$ cat src/rtl/gcd_arbiter.sv
// Round-robin arbiter/sequencer sharing one GCD core between N_REQ requesters.
// Define GCD_ARB_TIMEOUT_EN to build the WAIT-state timeout (forced error response).
module gcd_arbiter #(
  parameter int unsigned N_REQ       = 4,
  parameter int unsigned W           = 8,
  parameter int unsigned TIMEOUT_CYC = 255
) (
  input  logic               CLK,
  input  logic               RST,
  input  logic [N_REQ-1:0]   REQ,
  input  logic [N_REQ*W-1:0] REQ_A,
  input  logic [N_REQ*W-1:0] REQ_B,
  output logic [N_REQ-1:0]   ACK,
  output logic [W-1:0]       RES_Y,
  output logic               RES_ERR,
  output logic               RES_TO,
  output logic               BUSY,
  output logic               GCD_START,
  output logic [W-1:0]       GCD_A,
  output logic [W-1:0]       GCD_B,
  input  logic [W-1:0]       GCD_Y,
  input  logic               GCD_DONE,
  input  logic               GCD_ERROR
);

  localparam int unsigned IDX_W = (N_REQ > 1) ? $clog2(N_REQ) : 1;

  typedef enum logic [1:0] {S_IDLE, S_ISSUE, S_WAIT, S_RESP} state_e;

  state_e           state_q, state_d;
  logic [IDX_W-1:0] ptr_q, ptr_d, idx_q, idx_d, grant_c;
  logic             grant_vld_c;
  logic [W-1:0]     a_q, a_d, b_q, b_d, y_q, y_d, res_y_q, res_y_d;
  logic             err_q, err_d, res_err_q, res_err_d;
  logic             busy_q, busy_d, start_q, start_d;
  logic [N_REQ-1:0] ack_q, ack_d;
  logic [W-1:0]     req_a_arr [N_REQ];
  logic [W-1:0]     req_b_arr [N_REQ];

`ifdef GCD_ARB_TIMEOUT_EN
  localparam int unsigned CNT_W = $clog2(TIMEOUT_CYC + 1);
  logic [CNT_W-1:0] cnt_q, cnt_d;
  logic             to_q, to_d, res_to_q, res_to_d;
  logic             timeout_c;

  assign timeout_c = (cnt_q == CNT_W'(TIMEOUT_CYC - 1));
`endif

  for (genvar g = 0; g < N_REQ; g++) begin : g_unpack
    assign req_a_arr[g] = REQ_A[g*W +: W];
    assign req_b_arr[g] = REQ_B[g*W +: W];
  end

  // First pending request at or after ptr, wrapping modulo N_REQ
  always_comb begin
    grant_vld_c = 1'b0;
    grant_c     = '0;
    for (int unsigned k = 0; k < N_REQ; k++) begin
      if (!grant_vld_c && REQ[IDX_W'((32'(ptr_q) + k) % N_REQ)]) begin
        grant_vld_c = 1'b1;
        grant_c     = IDX_W'((32'(ptr_q) + k) % N_REQ);
      end
    end
  end

  always_comb begin
    state_d = state_q;
    ptr_d   = ptr_q;
    idx_d   = idx_q;
    a_d     = a_q;
    b_d     = b_q;
    y_d     = y_q;
    err_d   = err_q;
`ifdef GCD_ARB_TIMEOUT_EN
    cnt_d   = cnt_q;
    to_d    = to_q;
`endif
    case (state_q)
      S_IDLE: begin
        if (grant_vld_c) begin
          state_d = S_ISSUE;
          idx_d   = grant_c;
          a_d     = req_a_arr[grant_c];
          b_d     = req_b_arr[grant_c];
        end
      end
      S_ISSUE: begin
        state_d = S_WAIT;
`ifdef GCD_ARB_TIMEOUT_EN
        cnt_d   = '0;
`endif
      end
      S_WAIT: begin
        // DONE wins over a timeout expiring on the same edge
        if (GCD_DONE) begin
          state_d = S_RESP;
          y_d     = GCD_Y;
          err_d   = GCD_ERROR;
`ifdef GCD_ARB_TIMEOUT_EN
          to_d    = 1'b0;
`endif
        end
`ifdef GCD_ARB_TIMEOUT_EN
        else if (timeout_c) begin
          state_d = S_RESP;
          y_d     = '0;
          err_d   = 1'b1;
          to_d    = 1'b1;
        end else begin
          cnt_d   = cnt_q + CNT_W'(1);
        end
`endif
      end
      S_RESP: begin
        state_d = S_IDLE;
        ptr_d   = IDX_W'((32'(idx_q) + 32'd1) % N_REQ);
      end
      default: state_d = S_IDLE;
    endcase

    busy_d    = (state_d != S_IDLE);
    start_d   = (state_d == S_ISSUE);
    ack_d     = (state_d == S_RESP) ? (N_REQ'(1) << idx_d) : '0;
    res_y_d   = (state_d == S_RESP) ? y_d : '0;
    res_err_d = (state_d == S_RESP) ? err_d : 1'b0;
`ifdef GCD_ARB_TIMEOUT_EN
    res_to_d  = (state_d == S_RESP) ? to_d : 1'b0;
`endif
  end

  always_ff @(posedge CLK) begin
    if (RST) begin
      state_q   <= S_IDLE;
      ptr_q     <= '0;
      idx_q     <= '0;
      a_q       <= '0;
      b_q       <= '0;
      y_q       <= '0;
      err_q     <= 1'b0;
      busy_q    <= 1'b0;
      start_q   <= 1'b0;
      ack_q     <= '0;
      res_y_q   <= '0;
      res_err_q <= 1'b0;
    end else begin
      state_q   <= state_d;
      ptr_q     <= ptr_d;
      idx_q     <= idx_d;
      a_q       <= a_d;
      b_q       <= b_d;
      y_q       <= y_d;
      err_q     <= err_d;
      busy_q    <= busy_d;
      start_q   <= start_d;
      ack_q     <= ack_d;
      res_y_q   <= res_y_d;
      res_err_q <= res_err_d;
    end
  end

`ifdef GCD_ARB_TIMEOUT_EN
  always_ff @(posedge CLK) begin
    if (RST) begin
      cnt_q    <= '0;
      to_q     <= 1'b0;
      res_to_q <= 1'b0;
    end else begin
      cnt_q    <= cnt_d;
      to_q     <= to_d;
      res_to_q <= res_to_d;
    end
  end

  assign RES_TO = res_to_q;
`else
  assign RES_TO = 1'b0;
`endif

  assign ACK       = ack_q;
  assign RES_Y     = res_y_q;
  assign RES_ERR   = res_err_q;
  assign BUSY      = busy_q;
  assign GCD_START = start_q;
  assign GCD_A     = a_q;
  assign GCD_B     = b_q;

endmodule

$ cat config.mk
export PLATFORM = asap7
export DESIGN_NAME = gcd_arbiter
export DESIGN_NICKNAME = d
export VERILOG_FILES = /design/src/rtl/gcd_arbiter.sv
export SDC_FILE = /design/constraint.sdc
export NUM_CORES = 1
export LEC_CHECK = 0
export BUFFER_PORTS_ARGS = -buffer_cell BUFx2_ASAP7_75t_R
export CORE_UTILIZATION = 48
export CORNER = TC
export CTS_CLUSTER_DIAMETER = 10
export DETAILED_ROUTE_END_ITERATION = 10
export PLACE_DENSITY = 0.82
export SYNTH_ARGS = -nofsm -noshare
export SYNTH_HDL_FRONTEND = slang
export SYNTH_SLANG_ARGS = --single-unit
$ cat constraint.sdc
# times in ps, capacitances in fF
create_clock -name CLK -period 330 [get_ports CLK]
set_clock_uncertainty 10 [all_clocks]
set_input_delay 33 -clock CLK [delete_from_list [all_inputs] [get_ports CLK]]
set_output_delay 33 -clock CLK [all_outputs]
set_load 2 [all_outputs]
==> results of run 1 <==
## registers in the layout (all words and copies together), names as in the netlist
signal     flops
GCD_A          8
GCD_B          8
idx_q          2
BUSY           1
state_q        2
RES_ERR        1
GCD_START      1
RES_Y          8
ptr_q          2
ACK            4
## what timing repair did
action | CTS | global route
hold endpoints to repair | 9 | 0
hold buffers | 18 | 0
setup buffers | 0 | 0
gates resized for setup | 0 | 0
## power breakdown
part,switching (mW),internal [mW]
clock network,0.0493,0.0320
registers,0.0244,0.184
logic,0.112,0.122
## synthesized netlist by cell type
cell type and count:
DFFHQNx1_ASAP7_75t_R 37, AND2x2_ASAP7_75t_R 3, OA211x2_ASAP7_75t_R 39, AO222x2_ASAP7_75t_R 16
NAND2x1_ASAP7_75t_R 6, AO21x1_ASAP7_75t_R 35, NOR2x1_ASAP7_75t_R 16, OR3x1_ASAP7_75t_R 5
NOR3x2_ASAP7_75t_R 1, INVx1_ASAP7_75t_R 40, OAI21x1_ASAP7_75t_R 2, TIELOx1_ASAP7_75t_R 1
BUFx3_ASAP7_75t_R 3, OR2x2_ASAP7_75t_R 3, XOR2x2_ASAP7_75t_R 2, OA21x2_ASAP7_75t_R 3
NAND3x1_ASAP7_75t_R 1, AND3x1_ASAP7_75t_R 18, BUFx2_ASAP7_75t_R 19, AOI21x1_ASAP7_75t_R 2
## tightest hold or removal path: stages
cell and delay (ps):
BUFx2_ASAP7_75t_R 15, BUFx2_ASAP7_75t_R 17, BUFx2_ASAP7_75t_R 17, AND3x1_ASAP7_75t_R 14
## routing by layer
layer | global-route usage | up-vias
M7 | 0 | -
M6 | 0 | 0
M5 | 0.0506 | 0
M4 | 0.0312 | 68
M3 | 0.188 | 240
M2 | 0.203 | 1467
M1 | - | 1143
## through the flow
| stage | area, um^2 | power [mW] | std cells | setup WS [ps] |
|---|---|---|---|---|
| 6_report | 41.6 | 0.524 | 433 | 25.4 |
| 5_1_grt | 41.6 | 0.540 | 433 | 20.3 |
| 3_3_place_gp | 39.5 | 0.442 | 407 | 39.4 |
| 2_1_floorplan | 30.6 | 0.390 | 252 | 57.0 |
| 3_5_place_dp | 39.5 | 0.444 | 407 | 33.2 |
| 4_1_cts | 41.6 | 0.524 | 433 | 28.1 |
## area by class of cell
cell class / count / share of cell area
clock buffers: 6 / 0.0137
well taps: 58 / 0.0407
flip-flops and latches: 37 / 0.259
repair buffers: 137 / 0.243
inverters: 40 / 0.0421
tie cells: 1 / 0.00105
multi-input cells: 152 / 0.395
clock inverters: 2 / 0.00491
## logic make-up (layout without fill, tap and decap cells)
| family | after synthesis | count (layout) | share of synthesized area |
|---|---|---|---|
| compound gates | 97 | 97 | 0.365 |
| buf+inv | 62 | 185 | 0.111 |
| simple gates | 53 | 53 | 0.160 |
| flops | 37 | 37 | 0.352 |
| xor+xnor | 2 | 2 | 0.0105 |
| other cells | 1 | 1 | 0.00143 |
## worst max-delay path by stage
stage / startpoint / endpoint / slack, ps / cells after the start
5_1_grt: ptr_q[0] / GCD_A[2] / 20 / 5
2_1_floorplan: ptr_q[0] / GCD_A[0] / 57 / 6
6_report: ptr_q[0] / GCD_B[2] / 25 / 5
3_5_place_dp: ptr_q[0] / GCD_B[1] / 33 / 5
4_1_cts: ptr_q[0] / GCD_B[2] / 28 / 5
3_3_place_gp: ptr_q[0] / GCD_A[0] / 39 / 5
==> impl_metrics.csv, run 1 <==
group,metric,value,unit
global_routing,groute.usage.overall,0.0968,
synthesis,mappedNetlistArea,30.6,um^2
clock_network,clkTransAtPathRegs,41,ps
placed_design,hpwl,612,um
timing,finalCritPeriodShare,0.923,
die,initial_core_util,0.493,
synthesis,synth_top_cells_by_area,"DFFHQNx1_ASAP7_75t_R, OA211x2_ASAP7_75t_R, AO21x1_ASAP7_75t_R",
detailed_routing,wire_per_inst,1.86,um
die,floorplan.die_area,99.8,um^2
die,count_of_standard_cell_rows,29,
timing,slew_violations,0,
detailed_routing,post_drt_via_cell_ratio,6.74,
synthesis,yosys_warnings,1,
die,die-height,9.99,um
timing,headroom_to_the_max_slew_limit,0.716,
global_routing,first_global_vias,2719,
global_routing,largest_net_degree_at_the_start_of_global_routing,25,
clock_network,cts_root_buf,"BUFx2_ASAP7_75t_R",
clock_network,worst_skew_pair_later_pin_latency,55,ps
detailed_routing,wirelength,807,um
timing,final_hold_slack,7.66,ps
final_layout,mostFrequentLayoutCell,"BUFx2_ASAP7_75t_R",
clock_network,ctsLongestPathBuffers,2,
final_layout,filler_cell_count,319,
worst_setup_path,critPathArrivalTime,336,ps
worst_setup_path,crit_family,"compound AO/OA/AOI/OAI gates",
detailed_routing,detailedRoute.firstPassIterationCount,3,
min_path,holdCritStartpoint,"GCD_Y[2]",
timing,fmaxAchievable,3280,MHz
worst_setup_path,crit_path_start_kind,"flop",
synthesis,synth_cells,252,
worst_setup_path,worstReg2RegEnd,"GCD_B[2]",
detailed_routing,drt.antenna.violating_nets,0,
synthesis,synth.net_count,332,
final_layout,final-seq-area,10.8,um^2
final_layout,areaGrowthSynthToFinish,35.7,%
synthesis,syn-mean-instance-area,0.122,um^2
worst_setup_path,timing.setup.critical_path_class,"flop to flop",
worst_setup_path,cp_cell_sequence,"NAND2x1 -> OA211x2 -> OAI21x1 -> AND3x1 -> AO222x2",
min_path,hold_path_depth,4,
timing,timing_worst_slew_pin_value,91.0,ps
synthesis,yosys_register_bits,37,
final_layout,final_core_util,0.669,
clock_network,tritoncts,"done",
synthesis,netlist-cell-type-count,20,
timing,timing.setup.tns,0,ps
die,core_region_area,62.2,um^2
worst_setup_path,crit_path_max_fanout,13,
flow_run,drv_cap,0,
worst_setup_path,number_of_buffer_and_inverter_stages_on_the_critical_path,0,
synthesis,synth_largest_area_cell,"DFFHQNx1_ASAP7_75t_R",
global_routing,grt_pass1_wl,1230,um
pwr,worst_ir_drop_vdd,3.38,mV
min_path,worstHoldPathType,"primary input to flop",
pwr,power-per-cell-area,12600,mW/mm^2
final_layout,commonest_cells_after_routing_fill_and_taps_aside,"BUFx2_ASAP7_75t_R, INVx1_ASAP7_75t_R, OA211x2_ASAP7_75t_R, DFFHQNx1_ASAP7_75t_R, AO21x1_ASAP7_75t_R",
placed_design,gpl.final_weighted_congestion,0.575,
timing,grt_setup_unrepaired,"no",
clock_network,number_of_clock_sinks,37,
detailed_routing,dr_total_vias,2918,
worst_setup_path,worstRegToRegCells,5,
timing,timing_hold_violations_final,0,
final_layout,multiInputGateArea,16.4,um^2
worst_setup_path,critPathCaptureType,"flop",
clock_network,clock_tree.htree_level_count,2,
die,die_w,9.99,um
worst_setup_path,slowest_delay,76,ps
worst_setup_path,r2r_slack,25,ps
synthesis,netlist.area_leader.share,0.352,
final_layout,drive_gt1_frac,0.565,
min_path,worstHoldEndpoint,"RES_Y[2]",
timing,period_needed,305,ps
clock_network,cts-buffers-inserted,5,
detailed_routing,drt-m2-wl,284,um
timing,setup-violations-final,0,
worst_setup_path,reg2reg_from,"ptr_q[0]",
worst_setup_path,cp_data_required_time,362,ps
detailed_routing,dr_wl_m3,375,um
detailed_routing,drc_errors,0,
worst_setup_path,slowest_stage,"DFFHQNx1_ASAP7_75t_R",
placed_design,placement.io_buffers,110,
run_status,run_status,"complete, no violations",
global_routing,gr-total-overflow,0,
detailed_routing,initialDrtViolationCount,127,
die,boundaryPins,112,
detailed_routing,highest_metal_layer_used_by_the_detailed_router,"M5",
pwr,leak_pwr,36.5,nW
detailed_routing,m4_wirelength,89,um
final_layout,antenna_cells,0,
final_layout,finalNetCount,454,
synthesis,synth_seq_area_share,0.352,
(Power assumes the default switching activity.)
==> run 2: changes to the inputs <==
--- a/config.mk
+++ b/config.mk
@@ -6,11 +6,11 @@
 export NUM_CORES = 1
 export LEC_CHECK = 0
 export BUFFER_PORTS_ARGS = -buffer_cell BUFx2_ASAP7_75t_R
-export CORE_UTILIZATION = 48
+export CORE_UTILIZATION = 40
 export CORNER = TC
 export CTS_CLUSTER_DIAMETER = 10
 export DETAILED_ROUTE_END_ITERATION = 10
-export PLACE_DENSITY = 0.82
+export PLACE_DENSITY = 0.71
 export SYNTH_ARGS = -nofsm -noshare
 export SYNTH_HDL_FRONTEND = slang
 export SYNTH_SLANG_ARGS = --single-unit
==> run 2 against run 1 <==
Final area hardly changed. Core utilization is 12 points lower. Sequential power about the same. Die area increased by 16%. Cell count up 1.4%. Setup slack gained 7.2 ps. Clock power is 15% lower.
==> impl_metrics.csv, run 2 (same netlist as run 1, synthesis figures left out) <==
group,metric,value,unit
clock_network,post_cts_setup_buffer_count,0,
final_layout,non_filler_cell_area_final,41.6,um^2
clock_network,ctsLongestPathBuffers,2,
worst_setup_path,timing.setup.critical_path_class,"flop to flop",
worst_setup_path,crit_family,"compound AO/OA/AOI/OAI gates",
run_status,run_status,"complete, no violations",
placed_design,placed_cells,413,
die,boundaryPins,112,
pwr,power-per-cell-area,12300,mW/mm^2
timing,grt_setup_unrepaired,"no",
timing,fmaxAchievable,3360,MHz
flow_run,drv_cap,0,
pwr,design_power_total,0.511,mW
worst_setup_path,critPathCaptureType,"flop",
detailed_routing,initialDrtViolationCount,96,
timing,period_needed,297,ps
placed_design,gpl.final_weighted_congestion,0.532,
die,die_w,10.8,um
clock_network,clkTransAtPathRegs,35,ps
pwr,power_switching_share,0.349,
clock_network,clock_tree.htree_level_count,2,
worst_setup_path,number_of_buffer_and_inverter_stages_on_the_critical_path,0,
clock_network,worst_skew_pair_later_pin_latency,52,ps
die,initial_core_util,0.408,
worst_setup_path,crit_path_max_fanout,13,
final_layout,final_core_util,0.554,
timing,fin_ws,32.6,ps
die,die-height,10.8,um
die,core_region_area,75.1,um^2
detailed_routing,post_drt_via_cell_ratio,6.53,
clock_network,cts_resized,0,
timing,headroom_to_the_max_slew_limit,0.602,
pwr,seqPwrFrac,0.407,
pwr,power_switching,0.178,mW
detailed_routing,wirelength,790,um
worst_setup_path,critPathArrivalTime,328,ps
final_layout,antenna_cells,0,
timing,final_hold_slack,12.2,ps
worst_setup_path,cp_data_required_time,361,ps
detailed_routing,drt.antenna.violating_nets,0,
worst_setup_path,slowest_stage,"DFFHQNx1_ASAP7_75t_R",
clock_network,cts-buffers-inserted,5,
timing,timing_worst_slew_pin_value,127,ps
final_layout,instances_no_fill,439,
pwr,leak_pwr,36.2,nW
worst_setup_path,cp_cell_sequence,"NAND2x1 -> OA211x2 -> OAI21x1 -> AND3x1 -> AO222x2",
placed_design,place_worst_setup_slack,33.3,ps
detailed_routing,dr_total_vias,2865,
detailed_routing,detailedRoute.firstPassIterationCount,4,
final_layout,commonest_cells_after_routing_fill_and_taps_aside,"BUFx2_ASAP7_75t_R, INVx1_ASAP7_75t_R, OA211x2_ASAP7_75t_R, DFFHQNx1_ASAP7_75t_R, AO21x1_ASAP7_75t_R",
timing,timing.setup.tns,0,ps
global_routing,gr-total-overflow,0,
pwr,comb_power_share,0.458,
global_routing,largest_net_degree_at_the_start_of_global_routing,22,
worst_setup_path,slowest_delay,72,ps
timing,timing_hold_violations_final,0,
global_routing,grt_pass1_wl,1240,um
global_routing,groute.usage.overall,0.0838,
final_layout,areaGrowthSynthToFinish,35.8,%
placed_design,postPlaceCellArea,39.7,um^2
detailed_routing,wire_per_inst,1.80,um
final_layout,drive_gt1_frac,0.565,
timing,setup-violations-final,0,
clock_network,tritoncts,"done",
final_layout,mostFrequentLayoutCell,"BUFx2_ASAP7_75t_R",
timing,finalCritPeriodShare,0.901,
placed_design,placement.io_buffers,110,
min_path,worstHoldPathType,"primary input to flop",
clock_network,number_of_clock_sinks,37,
pwr,power_frac_clock,0.135,
timing,slew_violations,0,
die,floorplan.die_area,116,um^2
placed_design,hpwl,608,um
clock_network,total_of_hold_buffers_inserted_after_clock_tree_synthesis,18,
final_layout,finalNetCount,454,
pwr,int_power,0.332,mW
pwr,worst_ir_drop_vdd,2.80,mV
clock_network,cts_root_buf,"BUFx2_ASAP7_75t_R",
worst_setup_path,crit_path_start_kind,"flop",
global_routing,first_global_vias,2774,
detailed_routing,drc_errors,0,
die,count_of_standard_cell_rows,32,
==> run 2: cell types whose count changed in the layout (fill, tap and decap cells not counted), sizes merged <==
cell / before / now
BUF: 143 / 144
INV: 42 / 41
==> run 2: layer usage <==
metal	global-route usage	vias up	wire length, um
M1	-	1143	-
M2	0.191	1430	291
M3	0.155	227	344
M4	0.0283	65	97
M5	0.0376	0	56
M6	0	0	0
M7	0	-	0
==> run 2: path summary, 6_finish.rpt <==
| check | end | cells past startpoint | from | slack (ps) |
|---|---|---|---|---|
| setup / recovery | GCD_B[2] | 5 | ptr_q[0] | 33 |
| hold / removal | GCD_B[6] | 3 | REQ_B[14] | 12 |
| setup reg to reg | GCD_B[2] | 5 | ptr_q[0] | 33 |
| hold reg to reg | ACK[3] | 2 | idx_q[1] | 62 |
==> run 2: tightest hold or removal path, stage by stage <==
cell and delay [ps]:
BUFx2_ASAP7_75t_R 15, AO21x1_ASAP7_75t_R 19, AO222x2_ASAP7_75t_R 27
==> run 2: power by group through the flow <==
stage               logic, mW  clock network (mW)  registers (mW)
floorplan               0.178                   0           0.212
global placement        0.230                   0           0.215
detailed placement      0.231                   0           0.215
CTS                     0.235              0.0702           0.208
global route            0.246              0.0738           0.210
finish                  0.234              0.0690           0.208
==> run 2: area by class of cell <==
class	instances	area (um^2)
clock buffer	7	0.554
clock inverter	1	0.0729
fill	425	33.5
inverter	40	1.75
multi-input combinational	152	16.4
sequential	37	10.8
tap	64	1.87
tie	1	0.0437
timing repair buffer	137	10.1
==> run 3: changes to the inputs <==
--- a/config.mk
+++ b/config.mk
@@ -8,9 +8,11 @@
 export BUFFER_PORTS_ARGS = -buffer_cell BUFx2_ASAP7_75t_R
 export CORE_UTILIZATION = 40
 export CORNER = TC
+export CTS_BUF_LIST = BUFx4_ASAP7_75t_R BUFx8_ASAP7_75t_R
 export CTS_CLUSTER_DIAMETER = 10
 export DETAILED_ROUTE_END_ITERATION = 10
 export PLACE_DENSITY = 0.71
+export RECOVER_POWER = 100
 export SYNTH_ARGS = -nofsm -noshare
 export SYNTH_HDL_FRONTEND = slang
 export SYNTH_SLANG_ARGS = --single-unit
==> run 3 against run 2 <==
Final area grew 0.46%. First-iteration DRC count is 5.2% higher. Setup slack got worse by 0.25 ps. Hold slack improved by 1.4 ps. Global-route usage barely moved. Die area stayed put. Critical path depth rose by 1. Non-clock buffer count unchanged. Via count up 0.35%. Critical endpoint is now GCD_B[3]. Largest cell class unchanged.
==> impl_metrics.csv, run 3 (same netlist as run 1, synthesis figures left out) <==
group,metric,value,unit
pwr,power_switching,0.178,mW
timing,fmaxAchievable,3360,MHz
clock_network,tritoncts,"done",
placed_design,postPlaceCellArea,39.7,um^2
clock_network,cts_root_buf,"BUFx4_ASAP7_75t_R",
timing,timing_worst_slew_pin_value,128,ps
die,boundaryPins,112,
flow_run,drv_cap,0,
die,count_of_standard_cell_rows,32,
worst_setup_path,worstRegToRegCells,6,
detailed_routing,wirelength,792,um
clock_network,worst_skew_pair_later_pin_latency,55,ps
global_routing,gr-total-overflow,0,
clock_network,cts-buffers-inserted,5,
clock_network,ctsLongestPathBuffers,2,
die,initial_core_util,0.408,
clock_network,post_cts_setup_buffer_count,0,
global_routing,first_global_vias,2788,
final_layout,final_core_util,0.556,
global_routing,largest_net_degree_at_the_start_of_global_routing,22,
pwr,int_power,0.350,mW
global_routing,groute.usage.overall,0.0841,
final_layout,instances_no_fill,439,
pwr,seqPwrFrac,0.394,
global_routing,grt.m3_usage,0.155,
min_path,worstHoldEndpoint,"GCD_B[6]",
detailed_routing,detailedRoute.firstPassIterationCount,4,
placed_design,gpl.final_weighted_congestion,0.532,
pwr,power-per-cell-area,12600,mW/mm^2
pwr,power_frac_clock,0.166,
timing,period_needed,298,ps
worst_setup_path,r2r_slack,32,ps
detailed_routing,initialDrtViolationCount,101,
worst_setup_path,worstReg2RegEnd,"GCD_B[3]",
global_routing,groute.layer.m2.usage,0.192,
detailed_routing,drt.antenna.violating_nets,0,
final_layout,antenna_cells,0,
final_layout,filler_cell_count,417,
detailed_routing,post_drt_via_cell_ratio,6.55,
worst_setup_path,critPathCaptureType,"flop",
die,floorplan.die_area,116,um^2
detailed_routing,drt-m2-wl,284,um
clock_network,clkTransAtPathRegs,22,ps
placed_design,placed_cells,413,
pwr,power_switching_share,0.337,
final_layout,commonest_cells_after_routing_fill_and_taps_aside,"BUFx2_ASAP7_75t_R, INVx1_ASAP7_75t_R, OA211x2_ASAP7_75t_R, DFFHQNx1_ASAP7_75t_R, AO21x1_ASAP7_75t_R",
die,core_region_area,75.1,um^2
detailed_routing,dr_wl_m3,345,um
timing,finalCritPeriodShare,0.902,
timing,grt_setup_unrepaired,"no",
detailed_routing,drc_errors,0,
placed_design,placement.io_buffers,110,
min_path,hold_path_depth,3,
worst_setup_path,reg2reg_from,"ptr_q[0]",
timing,timing.setup.tns,0,ps
detailed_routing,wire_per_inst,1.80,um
final_layout,drive_gt1_frac,0.565,
final_layout,mostFrequentLayoutCell,"BUFx2_ASAP7_75t_R",
global_routing,grtUsagem4,0.0294,
worst_setup_path,timing.setup.critical_path_class,"flop to flop",
pwr,worst_ir_drop_vdd,3.33,mV
placed_design,hpwl,608,um
timing,timing_hold_violations_final,0,
run_status,run_status,"complete, no violations",
die,die-height,10.8,um
global_routing,busiest_layer,"M2",
timing,headroom_to_the_max_slew_limit,0.600,
worst_setup_path,cp_data_required_time,364,ps
worst_setup_path,critPathArrivalTime,332,ps
detailed_routing,m4_wirelength,105,um
pwr,design_power_total,0.529,mW
worst_setup_path,crit_path_start_kind,"flop",
worst_setup_path,crit_path_max_fanout,17,
timing,setup-violations-final,0,
clock_network,number_of_clock_sinks,37,
pwr,leak_pwr,36.5,nW
final_layout,finalNetCount,454,
clock_network,cts_resized,0,
global_routing,grt_pass1_wl,1240,um
min_path,holdCritStartpoint,"REQ_B[14]",
die,die_w,10.8,um
timing,slew_violations,0,
min_path,worstHoldPathType,"primary input to flop",
clock_network,clock_tree.htree_level_count,2,
final_layout,areaGrowthSynthToFinish,36.4,%
final_layout,non_filler_cell_area_final,41.8,um^2
detailed_routing,dr_total_vias,2875,
pwr,comb_power_share,0.440,
-- run 3: power by group through the flow --
stage	clock [mW]	combinational, mW	sequential, mW
5_1_grt	0.0930	0.244	0.211
3_5_place_dp	0	0.231	0.215
6_report	0.0879	0.232	0.208
4_1_cts	0.0889	0.235	0.209
3_3_place_gp	0	0.230	0.215
2_1_floorplan	0	0.178	0.212
-- run 3: routing by layer --
| layer | share of wire | vias to the layer above |
|---|---|---|
| M1 | - | 1143 |
| M5 | 0.071 | 0 |
| M4 | 0.13 | 65 |
| M7 | 0 | - |
| M3 | 0.44 | 231 |
| M6 | 0 | 0 |
| M2 | 0.36 | 1436 |
-- run 3: layout make-up --
| cell class | instances | area, um^2 | share of cell area |
|---|---|---|---|
| multi-input combinational | 152 | 16.4 | 0.393 |
| sequential | 37 | 10.8 | 0.258 |
| timing repair buffer | 137 | 10.1 | 0.241 |
| tap | 64 | 1.87 | 0.0446 |
| inverter | 40 | 1.75 | 0.0419 |
| clock buffer | 7 | 0.787 | 0.0188 |
| clock inverter | 1 | 0.0729 | 0.00174 |
| tie | 1 | 0.0437 | 0.00105 |
-- run 3: how the worst max path moves through the flow --
| stage | startpoint | end | slack [ps] | cells past startpoint |
|---|---|---|---|---|
| floorplan | ptr_q[0] | GCD_A[0] | 57 | 6 |
| global placement | ptr_q[0] | GCD_A[0] | 38 | 5 |
| detailed placement | ptr_q[0] | GCD_A[0] | 33 | 5 |
| CTS | ptr_q[0] | GCD_A[1] | 37 | 5 |
| global route | ptr_q[0] | ACK[0] | 24 | 6 |
| finish | ptr_q[0] | GCD_B[3] | 32 | 6 |
-- run 3: what timing repair did --
item	CTS	global route
hold endpoints to repair	9	0
endpoints found under the setup margin	0	0
hold buffers	18	0
-- run 3: worst max-delay path, stage by stage, from the launching register on --
cell	delay (ps)
DFFHQNx1_ASAP7_75t_R	69
NAND2x1_ASAP7_75t_R	15
OA211x2_ASAP7_75t_R	53
OAI21x1_ASAP7_75t_R	34
BUFx2_ASAP7_75t_R	50
AO21x1_ASAP7_75t_R	29
AO222x2_ASAP7_75t_R	26
-- run 3: stage by stage --
stage / hold slack (ps) / setup WS, ps
4_1_cts: 13.1 / 36.6
3_5_place_dp: 42.2 / 33.3
6_report: 13.6 / 32.4
2_1_floorplan: 24.9 / 57.0
3_3_place_gp: 41.9 / 38.3
5_1_grt: 11.5 / 23.5
